File: config.mk
export PLATFORM = asap7
export DESIGN_NAME = adc_spi_capture
export DESIGN_NICKNAME = d
export VERILOG_FILES = /design/src/rtl/adc_spi_capture.sv
export SDC_FILE = /design/constraint.sdc
export NUM_CORES = 1
export LEC_CHECK = 0
export BUFFER_PORTS_ARGS = -buffer_cell BUFx4_ASAP7_75t_R
export CAP_MARGIN = 25
export CORE_ASPECT_RATIO = 1.75
export CORE_MARGIN = 2
export CORE_UTILIZATION = 55
export CORNER = TC
export CTS_CLUSTER_DIAMETER = 8
export DETAILED_ROUTE_END_ITERATION = 12
export PLACE_DENSITY = 0.76
export SYNTH_ARGS = -nofsm -noshare
export SYNTH_HDL_FRONTEND = slang
export SYNTH_SLANG_ARGS = --single-unit
File: constraint.sdc
# times in ps, capacitances in fF
create_clock -name clk -period 320 [get_ports clk]
set_clock_uncertainty 15 [all_clocks]
set_input_delay 32 -clock clk [delete_from_list [all_inputs] [get_ports clk]]
set_output_delay 32 -clock clk [all_outputs]
set_load 1 [all_outputs]
File: src/rtl/adc_spi_capture.sv
// ADC front end: CNV/SCK timing generator with multi-lane SDO capture.
// Single-shot or continuous frames at a fixed frame period.
module adc_spi_capture #(
  parameter int DATA_BITS     = 16,
  parameter int NUM_LANES     = 1,
  parameter int CLK_DIV       = 1,
  parameter int CONV_CYCLES   = 4,
  parameter int SAMPLE_PERIOD = 48
) (
  input  logic                           clk,
  input  logic                           reset,
  input  logic                           start,
  input  logic                           continuous,
  input  logic [NUM_LANES-1:0]           sdo,
  output logic                           sck,
  output logic                           cnv,
  output logic                           busy,
  output logic [NUM_LANES*DATA_BITS-1:0] data,
  output logic                           data_valid
);

  localparam int MIN_PERIOD =
    CONV_CYCLES + 2 * CLK_DIV * DATA_BITS + 1;
  localparam int PERIOD =
    (SAMPLE_PERIOD < MIN_PERIOD) ? MIN_PERIOD : SAMPLE_PERIOD;
  localparam int PW = $clog2(PERIOD + 1);
  localparam int CW = $clog2(CONV_CYCLES + CLK_DIV + 1);
  localparam int BW = $clog2(DATA_BITS + 1);
  localparam int DW = NUM_LANES * DATA_BITS;

  typedef enum logic [1:0] {
    IDLE,
    CONV,
    ACQ,
    WAIT
  } state_t;

  state_t        state, state_n;
  logic [PW-1:0] pcnt, pcnt_n;
  logic [CW-1:0] cnt, cnt_n;
  logic [BW-1:0] bits, bits_n;
  logic [DW-1:0] shreg, shreg_n;
  logic [DW-1:0] data_n;
  logic          sck_n, cnv_n, busy_n, dv_n;
  logic          last, pend, tick;

  // pcnt holds cycles since the CNV rise minus one
  assign last = (pcnt == PW'(PERIOD - 2));
  assign pend = (pcnt == PW'(PERIOD - 1));
  assign tick = (cnt == CW'(CLK_DIV - 1));

  always_comb begin
    state_n = state;
    pcnt_n  = pend ? pcnt : pcnt + PW'(1);
    cnt_n   = cnt;
    bits_n  = bits;
    shreg_n = shreg;
    data_n  = data;
    sck_n   = sck;
    cnv_n   = cnv;
    busy_n  = busy;
    dv_n    = 1'b0;
    unique case (state)
      IDLE: begin
        if (start | continuous) begin
          cnv_n   = 1'b1;
          busy_n  = 1'b1;
          pcnt_n  = '0;
          cnt_n   = '0;
          state_n = CONV;
        end else begin
          busy_n = 1'b0;
        end
      end
      CONV: begin
        if (cnt == CW'(CONV_CYCLES - 1)) begin
          cnv_n   = 1'b0;
          cnt_n   = '0;
          bits_n  = '0;
          state_n = ACQ;
        end else begin
          cnt_n = cnt + CW'(1);
        end
      end
      ACQ: begin
        if (!tick) begin
          cnt_n = cnt + CW'(1);
        end else begin
          cnt_n = '0;
          sck_n = !sck;
          if (!sck) begin
            for (int i = 0; i < NUM_LANES; i++) begin
              shreg_n[i*DATA_BITS +: DATA_BITS] =
                (shreg[i*DATA_BITS +: DATA_BITS] << 1)
                | DATA_BITS'(sdo[i]);
            end
          end else if (bits == BW'(DATA_BITS - 1)) begin
            data_n  = shreg;
            dv_n    = 1'b1;
            state_n = WAIT;
            // minimum period: the frame ends on the last SCK fall
            if (last && !continuous) begin
              busy_n  = 1'b0;
              state_n = IDLE;
            end
          end else begin
            bits_n = bits + BW'(1);
          end
        end
      end
      WAIT: begin
        if (pend) begin
          if (continuous) begin
            cnv_n   = 1'b1;
            pcnt_n  = '0;
            cnt_n   = '0;
            state_n = CONV;
          end else begin
            busy_n  = 1'b0;
            state_n = IDLE;
          end
        end else if (last && !continuous) begin
          busy_n  = 1'b0;
          state_n = IDLE;
        end
      end
      default: state_n = IDLE;
    endcase
  end

  always_ff @(posedge clk or negedge reset) begin
    if (!reset) begin
      state      <= IDLE;
      pcnt       <= '0;
      cnt        <= '0;
      bits       <= '0;
      shreg      <= '0;
      data       <= '0;
      sck        <= 1'b0;
      cnv        <= 1'b0;
      busy       <= 1'b0;
      data_valid <= 1'b0;
    end else begin
      state      <= state_n;
      pcnt       <= pcnt_n;
      cnt        <= cnt_n;
      bits       <= bits_n;
      shreg      <= shreg_n;
      data       <= data_n;
      sck        <= sck_n;
      cnv        <= cnv_n;
      busy       <= busy_n;
      data_valid <= dv_n;
    end
  end

endmodule
==> metrics.cfg, run 1 <==
[detailed_routing]
wl_per_cell_um = 1.58
wl_m3_um = 402
num_vias = 2600
wl_m2_um = 222
vias_per_cell = 6.03
wl_m4_um = 44
first_pass_iters = 4
first_iter_violations = 47
wl_um = 683
drc = 0
ant_nets = 0

[placement]
dpl.hpwl_um = 512
portBuffers = 24
post-place-ws_ps = 21.7
place.gp.congestion = 0.551

[logic_synthesis]
synth_ff_type = DFFASRHQNx1
synth_comb_area_leader = compound AO/OA/AOI/OAI gates
synth-seq-cells = 52
synthTopCellsByArea = DFFASRHQNx1, AOI21x1, NAND2x1
synth-compound-area-share_pct = 20.7
yosysTopAreaCell = DFFASRHQNx1
yosys_warnings = 1
syn_area_um2 = 39.0
synthAdderAreaFrac_pct = 0
syn_inst = 259
avgSynthCellArea_um2 = 0.151
ys_seq_area_share_pct = 50.5
synth_xor_area_share_pct = 1.64
synth.distinct_cells = 27
synthArstFlopShare_pct = 100
synth_simple_gate_area_share_pct = 20.0
yosysTopAreaCellShare_pct = 50.5

[cts]
cts_tree = built
clock_latency_ps = 59
cts.clk_slew.worst_paths_ps = 27
cts.sinks = 52
postCtsSetupBuffers = 0
cts_buffers = 5
htreeDepth = 2
cts_root_buffer = BUFx4
clock_path_buffers = 2

[power_and_ir_drop]
total_power_mw = 0.778
vdd_drop_max_mv = 4.11
powerDensity_mw_per_mm2 = 16400
p_leak_nw = 33.8

[grt]
grt_first_pass_wirelength_um = 1120
grt_usage_pct = 5.40
first_global_vias = 2379
grt.overflow.total = 0
grt_max_degree = 51

[timing]
worstMarginPinSlew_ps = 212
max_freq_mhz = 3350
fin_crit_ps = 298
max-slew-margin-rel_pct = 33.7
setup_viol = 0
period_share_pct = 93.2
fin_tns_setup_ps = 0
layout_setup_ws_ps = 21.7
drv_slew = 0
rsz0062_at_grt = false
hold_violations = 0

[die]
start_util_pct = 57.7
rows = 40
chipHeight_um = 15.1
io_pins = 25
core_um2 = 67.7
die_w_um = 10.4
die_area_um2 = 157

[min_path]
hold_path_class = in -> reg

[worst_setup_path]
worstSetupEndpointType = flop
critPathRequiredTime_ps = 347
cp.arrival_ps = 326
critPathMaxFanout = 33
crit_path_start_kind = flop
path_class = reg -> reg

[finish]
layout_common_cells = DFFASRHQNx1, TIEHIx1, INVx1
synthToLayoutAreaGrowth_pct = 21.6
num_antenna_cells = 0
drive_above_1_share_pct = 27.9
nFillCells = 358
nets = 355

[run]
cap_violations = 0

[status]
status = finished clean

worst max-delay path: stages (launching register included):
cell and delay (ps):
DFFASRHQNx1 88, AND5x2 61, AND5x2 46, BUFx6f 34, OA21x2 31
metal layers:
metal	part of all wire, %	GRT usage, %
M2	33	10.1
M3	59	12.7
M5	2.0	1.53
M7	0	0
M6	0	0
M4	6.4	1.62
synthesized netlist by cell type (5+ instances only):
| cell | number |
|---|---|
| OR3x1 | 12 |
| OA211x2 | 7 |
| AO21x1 | 14 |
| AND2x2 | 5 |
| OA21x2 | 23 |
| NOR2x1 | 8 |
| DFFASRHQNx1 | 52 |
| NAND2x1 | 28 |
| INVx1 | 32 |
| AND3x1 | 19 |
| AOI21x1 | 21 |
| BUFx2 | 5 |
final cells by class:
| cell class | instances | area (um2) | share of cell area [%] |
|---|---|---|---|
| clock buffers | 8 | 0.831 | 1.75 |
| repair buffers | 45 | 4.24 | 8.94 |
| inverters | 34 | 1.56 | 3.29 |
| well taps | 80 | 2.33 | 4.92 |
| multi-input cells | 160 | 16.5 | 34.8 |
| tie cells | 52 | 2.27 | 4.79 |
| flip-flops and latches | 52 | 19.7 | 41.5 |
where the power goes:
group	leakage (nW)	switching (mW)	internal, mW
logic	24.3	0.193	0.172
clock network	0.972	0.0572	0.0450
registers	8.56	0.0655	0.246
total	33.8	0.316	0.463
sequential cells by signal (all words and copies together) (netlist names):
name        cells
data           16
shreg          16
pcnt            6
bits            5
cnt             3
state           2
busy            1
cnv             1
data_valid      1
sck             1
cells by family (layout without fill, tap and decap cells):
kind of cell,after synthesis,in the layout
xor+xnor,4,4
buf+inv,46,87
other cells,1,52
simple gates,83,83
compound gates,73,73
flops,52,52
through the flow:
step                util, %  hold slack [ps]  instances  cell area, um2
CTS                    70.0             1.21        430            47.4
global placement       68.2             45.4        416            46.1
floorplan                 -            -4.16        310            41.3
global route           70.2             1.58        431            47.5
finish                 70.2             2.38        431            47.5
detailed placement     68.2             45.8        416            46.1
final timing paths:
| check | from | endpoint | slack, ps | cells after the start |
|---|---|---|---|---|
| min in group asynchronous | reset | data[14]$_DFFE_PN0P_ | 16 | 5 |
| max in group asynchronous | reset | pcnt[1]$_DFF_PN0_ | 178 | 5 |
| worst min-delay path | continuous | pcnt[0]$_DFF_PN0_ | 2 | 3 |
| worst max-delay path | cnt[1]$_DFFE_PN0P_ | data[13]$_DFFE_PN0P_ | 22 | 4 |
| worst max register to register | cnt[1]$_DFFE_PN0P_ | data[13]$_DFFE_PN0P_ | 22 | 4 |
| worst min register to register | shreg[15]$_DFFE_PN0P_ | shreg[15]$_DFFE_PN0P_ | 45 | 1 |
timing repair:
| action | 4_1_cts | 5_1_grt |
|---|---|---|
| endpoints found under the setup margin | 0 | 0 |
| hold endpoints to repair | 53 | 1 |
| resized for setup | 0 | 0 |
| hold buffers | 6 | 1 |
Power figures use the tool's default switching activity.
==> run 2, diff against run 1 <==
==> constraint.sdc (replaced) <==
# times in ps, capacitances in fF
create_clock -name clk -period 320 [get_ports clk]
set_clock_uncertainty 15 [all_clocks]
set_input_delay 16 -clock clk [delete_from_list [all_inputs] [get_ports clk]]
set_output_delay 16 -clock clk [all_outputs]
set_load 1 [all_outputs]
==> metrics.cfg, run 2 (synthesized netlist as in run 1, its figures left out) <==
[cts]
clock_path_buffers = 2  ; unchanged
postCtsSetupBuffers = 0  ; unchanged
cts.sinks = 52  ; unchanged
cts_buffers = 5  ; unchanged
cts_tree = built
cts.clk_slew.worst_paths_ps = 28  ; about the same
clock_latency_ps = 59  ; about the same
htreeDepth = 2  ; unchanged
cts_root_buffer = BUFx4

[timing]
holdWs_ps = 1.96  ; -0.422 ps
layout_setup_ws_ps = 21.5  ; -0.199 ps
worstMarginPinSlew_ps = 233  ; +21.1 ps
rsz0062_at_grt = false
period_share_pct = 93.3  ; about the same
hold_violations = 0  ; unchanged
setup_viol = 0  ; unchanged
fin_crit_ps = 299  ; +0.199 ps
drv_slew = 0  ; unchanged
fin_tns_setup_ps = 0  ; unchanged
max-slew-margin-rel_pct = 27.1  ; -6.6 points
max_freq_mhz = 3350  ; about the same

[grt]
grt_max_degree = 53  ; +3.9%
grt_first_pass_wirelength_um = 1100  ; -1.3%
grt_usage_pct = 5.31  ; -0.088 points
grt.overflow.total = 0  ; unchanged
first_global_vias = 2365  ; -0.59%

[detailed_routing]
num_vias = 2594  ; -0.23%
wl_um = 667  ; -2.3%
vias_per_cell = 6.05  ; +0.23%
drc = 0  ; unchanged
wl_m3_um = 386  ; -4.0%
wl_per_cell_um = 1.55  ; -1.9%
wl_m2_um = 221  ; -0.45%
first_iter_violations = 51  ; +8.5%
first_pass_iters = 4  ; unchanged
wl_m4_um = 45  ; +2.3%
ant_nets = 0  ; unchanged

[placement]
post-place-ws_ps = 21.7  ; unchanged
place_inst = 416  ; unchanged
dpl.hpwl_um = 512  ; unchanged
portBuffers = 24  ; unchanged
place.gp.congestion = 0.551  ; unchanged

[worst_setup_path]
rrSetupSlack_ps = 21  ; about the same
worstSetupEndpointType = flop
rr_endpoint = data[14]$_DFFE_PN0P_
crit_chain = AND5x2 > AND5x2 > BUFx6f > OA21x2
cp.arrival_ps = 326  ; about the same
critPathRequiredTime_ps = 347  ; about the same
crit_top_cell = AND5x2
crit_slowest_cell = DFFASRHQNx1
path_class = reg -> reg
cpPeakStageDelay_ps = 88  ; about the same
critPathMaxFanout = 33  ; unchanged
worstRegToRegCells = 4  ; unchanged
crit_path_start_kind = flop
reg2reg_from = cnt[1]$_DFFE_PN0P_

[finish]
synthToLayoutAreaGrowth_pct = 21.2
final_util_pct = 69.9  ; -0.22 points
nFillCells = 356  ; -0.56%
num_antenna_cells = 0  ; unchanged
drive_above_1_share_pct = 27.5  ; -0.41 points
final_cell_count_no_fill = 429  ; -0.46%
layout_common_cells = DFFASRHQNx1, TIEHIx1, INVx1
nets = 353  ; -0.56%
reg_top3 = data: 16 flops, shreg: 16 flops, pcnt: 6 flops

[power_and_ir_drop]
powerDensity_mw_per_mm2 = 16400  ; +0.29%
p_leak_nw = 33.7  ; -0.40%
vdd_drop_max_mv = 4.11  ; +0.11%

[die]
die_area_um2 = 157  ; unchanged
rows = 40  ; unchanged
core_um2 = 67.7  ; unchanged
die_w_um = 10.4  ; unchanged
io_pins = 25  ; unchanged
start_util_pct = 57.7  ; unchanged
chipHeight_um = 15.1  ; unchanged

[min_path]
min_path_cells = 4  ; +1
min_from = continuous
hold_path_class = in -> reg
min_to = pcnt[0]$_DFF_PN0_

[run]
cap_violations = 0  ; unchanged

[status]
status = finished clean

run 2: power by group:
group	internal, mW	total (mW)	switching (mW)
clock	0.0450	0.103	0.0577
sequential	0.246	0.311	0.0655
combinational	0.172	0.364	0.192
run 2: how the worst max path moves through the flow:
stage,cells after the start,start,endpoint,slack (ps)
2_1_floorplan,6,state[1]$_DFFE_PN0P_,data[10]$_DFFE_PN0P_,41
3_3_place_gp,5,cnt[1]$_DFFE_PN0P_,bits[2]$_DFFE_PN0P_,25
3_5_place_dp,5,cnt[1]$_DFFE_PN0P_,bits[2]$_DFFE_PN0P_,22
4_1_cts,5,cnt[1]$_DFFE_PN0P_,bits[2]$_DFFE_PN0P_,23
5_1_grt,5,cnt[1]$_DFFE_PN0P_,bits[2]$_DFFE_PN0P_,12
6_report,4,cnt[1]$_DFFE_PN0P_,data[14]$_DFFE_PN0P_,21
run 2: final cells by class:
cell class / count / area (um2) / area share, %
Multi-Input combinational cell: 160 / 16.5 / 34.9
Sequential cell: 52 / 19.7 / 41.7
Clock buffer: 8 / 0.831 / 1.76
Inverter: 34 / 1.56 / 3.30
Tie cell: 52 / 2.27 / 4.81
Timing Repair Buffer: 43 / 4.10 / 8.66
Tap cell: 80 / 2.33 / 4.93
run 2: repair_timing:
item / in CTS / in global routing
resized for setup: 0 / 0
endpoints found under the hold margin: 54 / 0
hold buffers: 5 / 0
run 2: critical path, delay by kind of cell (launching register included):
| kind | cells | cell delay [ps] |
|---|---|---|
| flops | 1 | 88 |
| buf+inv | 1 | 33 |
| compound gates | 1 | 31 |
| simple gates | 2 | 106 |
run 2: through the flow:
stage | power [mW] | instance area [um2]
finish | 0.778 | 47.3
global route | 0.807 | 47.3
CTS | 0.780 | 47.3
detailed placement | 0.679 | 46.1
global placement | 0.675 | 46.1
floorplan | 0.614 | 41.3
run 2: layer usage:
metal,share of wire (%),global-route usage (%),vias up
M7,0,0,-
M6,0,0,0
M5,1.9,1.53,0
M4,6.7,1.65,13
M3,58,12.3,113
M2,33,10.0,1470
M1,-,-,998
==> run 3, diff against run 2 <==
--- a/config.mk
+++ b/config.mk
@@ -6,9 +6,9 @@
 export NUM_CORES = 1
 export LEC_CHECK = 0
 export BUFFER_PORTS_ARGS = -buffer_cell BUFx4_ASAP7_75t_R
-export CAP_MARGIN = 25
+export CAP_MARGIN = 10
 export CORE_ASPECT_RATIO = 1.75
-export CORE_MARGIN = 2
+export CORE_MARGIN = 1.5
 export CORE_UTILIZATION = 55
 export CORNER = TC
 export CTS_CLUSTER_DIAMETER = 8
==> metrics.cfg, run 3 (synthesized netlist as in run 1, its figures left out) <==
[placement]
portBuffers = 24  ; unchanged
dpl.hpwl_um = 494  ; -3.6%
place.gp.congestion = 0.550  ; -0.22%

[power_and_ir_drop]
total_power_mw = 0.773  ; -0.61%
vdd_drop_max_mv = 4.28  ; +4.0%
p_leak_nw = 33.4  ; -0.73%
powerDensity_mw_per_mm2 = 16400  ; -0.21%

[cts]
htreeDepth = 2  ; unchanged
cts.sinks = 52  ; unchanged
clock_path_buffers = 2  ; unchanged
cts_root_buffer = BUFx4
cts_tree = built
cts.clk_slew.worst_paths_ps = 28  ; about the same
cts_buffers = 5  ; unchanged
cts_resized = 0  ; unchanged
clock_latency_ps = 59  ; about the same

[min_path]
min_path_cells = 4  ; unchanged
hold_path_class = in -> reg
min_to = pcnt[0]$_DFF_PN0_
min_from = continuous

[die]
start_util_pct = 57.2  ; -0.49 points
die_area_um2 = 132  ; -16%
core_um2 = 68.2  ; +0.86%
chipHeight_um = 14.1  ; -6.6%
die_w_um = 9.37  ; -9.6%
io_pins = 25  ; unchanged
rows = 40  ; unchanged

[worst_setup_path]
critPathMaxFanout = 33  ; unchanged
rr_endpoint = data[13]$_DFFE_PN0P_
worstRegToRegCells = 5  ; +1
rrSetupSlack_ps = 20  ; -2 ps
critPathRequiredTime_ps = 347  ; about the same
worstSetupEndpointType = flop
cp.arrival_ps = 327  ; about the same
path_class = reg -> reg
reg2reg_from = state[1]$_DFFE_PN0P_
cp-startpoint = state[1]$_DFFE_PN0P_
crit_path_start_kind = flop

[finish]
reg_top3 = data: 16 flops, shreg: 16 flops, pcnt: 6 flops
layout_common_cells = DFFASRHQNx1, TIEHIx1, INVx1
num_antenna_cells = 0  ; unchanged
nets = 350  ; -0.85%
synthToLayoutAreaGrowth_pct = 20.7
drive_above_1_share_pct = 26.9  ; -0.63 points

[detailed_routing]
highest_layer = M5
wl_m4_um = 38  ; -16%
wl_m3_um = 377  ; -2.3%
ant_nets = 0  ; unchanged
first_pass_iters = 4  ; unchanged
first_iter_violations = 50  ; -2.0%
wl_um = 647  ; -3.0%
wl_m2_um = 217  ; -1.8%
num_vias = 2549  ; -1.7%
drc = 0  ; unchanged
wl_per_cell_um = 1.52  ; -2.3%
vias_per_cell = 5.98  ; -1.0%

[grt]
first_global_vias = 2447  ; +3.5%
grt_usage_pct = 6.37  ; +1.1 points
grt_max_degree = 53  ; unchanged
grt_first_pass_wirelength_um = 1110  ; +1.0%
grt.overflow.total = 0  ; unchanged

[run]
cap_violations = 0  ; unchanged

[timing]
drv_slew = 0  ; unchanged
fin_crit_ps = 300  ; +1.96 ps
period_share_pct = 93.9  ; +0.61 points
setup_viol = 0  ; unchanged
max_freq_mhz = 3330  ; -0.65%
rsz0062_at_grt = false
fin_tns_setup_ps = 0  ; unchanged
max-slew-margin-rel_pct = 29.7  ; +2.6 points
worstMarginPinSlew_ps = 225  ; -8.20 ps
hold_violations = 0  ; unchanged

[status]
status = finished clean

run 3: cell count changes in the layout (fill, tap and decap cells not counted):
cell,delta
BUFx6f,+1
INVx4,+1
BUFx3,-4
BUFx2,-1
run 3: worst max-delay path: stages, from the launching register on:
cell and delay (ps):
DFFASRHQNx1 85, INVx5 22, AND5x2 43, AND5x2 43
BUFx6f 30, OA21x2 33
run 3: area by class of cell:
cell class,count,area (um2)
clock buffer,7,0.758
clock inverter,1,0.0875
tie,52,2.27
inverter,34,1.56
fill,365,21.1
sequential,52,19.7
tap,80,2.33
timing repair buffer,40,3.89
multi-input combinational,160,16.5
run 3: layer usage:
layer,up-vias,GRT usage [%]
M1,992,-
M2,1435,12.1
M3,106,15.0
M4,16,1.66
M5,0,1.90
M6,0,0
M7,-,0
run 3: how the worst max path moves through the flow:
| stage | end | slack, ps | cells past startpoint |
|---|---|---|---|
| floorplan | data[10]$_DFFE_PN0P_ | 41 | 6 |
| global placement | bits[2]$_DFFE_PN0P_ | 27 | 5 |
| detailed placement | bits[2]$_DFFE_PN0P_ | 25 | 5 |
| CTS | data[13]$_DFFE_PN0P_ | 25 | 5 |
| global route | bits[2]$_DFFE_PN0P_ | 15 | 5 |
| finish | data[13]$_DFFE_PN0P_ | 20 | 5 |
run 3: metrics by stage:
step	instance area (um2)	utilization, %	instances	hold slack (ps)	worst slack, ps
6_report	47.1	69.1	426	0.488	19.5
5_1_grt	47.1	69.1	426	0.233	14.6
4_1_cts	47.1	69.1	426	0.00986	24.6
3_5_place_dp	45.9	67.3	413	29.7	25.1
3_3_place_gp	45.9	67.3	413	29.4	27.1
2_1_floorplan	41.3	-	310	-20.2	40.7
run 3: what timing repair did:
item,4_1_cts,5_1_grt
hold buffers,5,0
setup endpoints to repair,0,0
endpoints found under the hold margin,54,0
setup buffers,0,0
run 3: power breakdown:
group / leakage (nW) / internal (mW) / switching [mW]
Sequential: 8.56 / 0.246 / 0.0698
Clock: 1.01 / 0.0435 / 0.0600
Combinational: 23.9 / 0.167 / 0.187
Total: 33.4 / 0.457 / 0.317
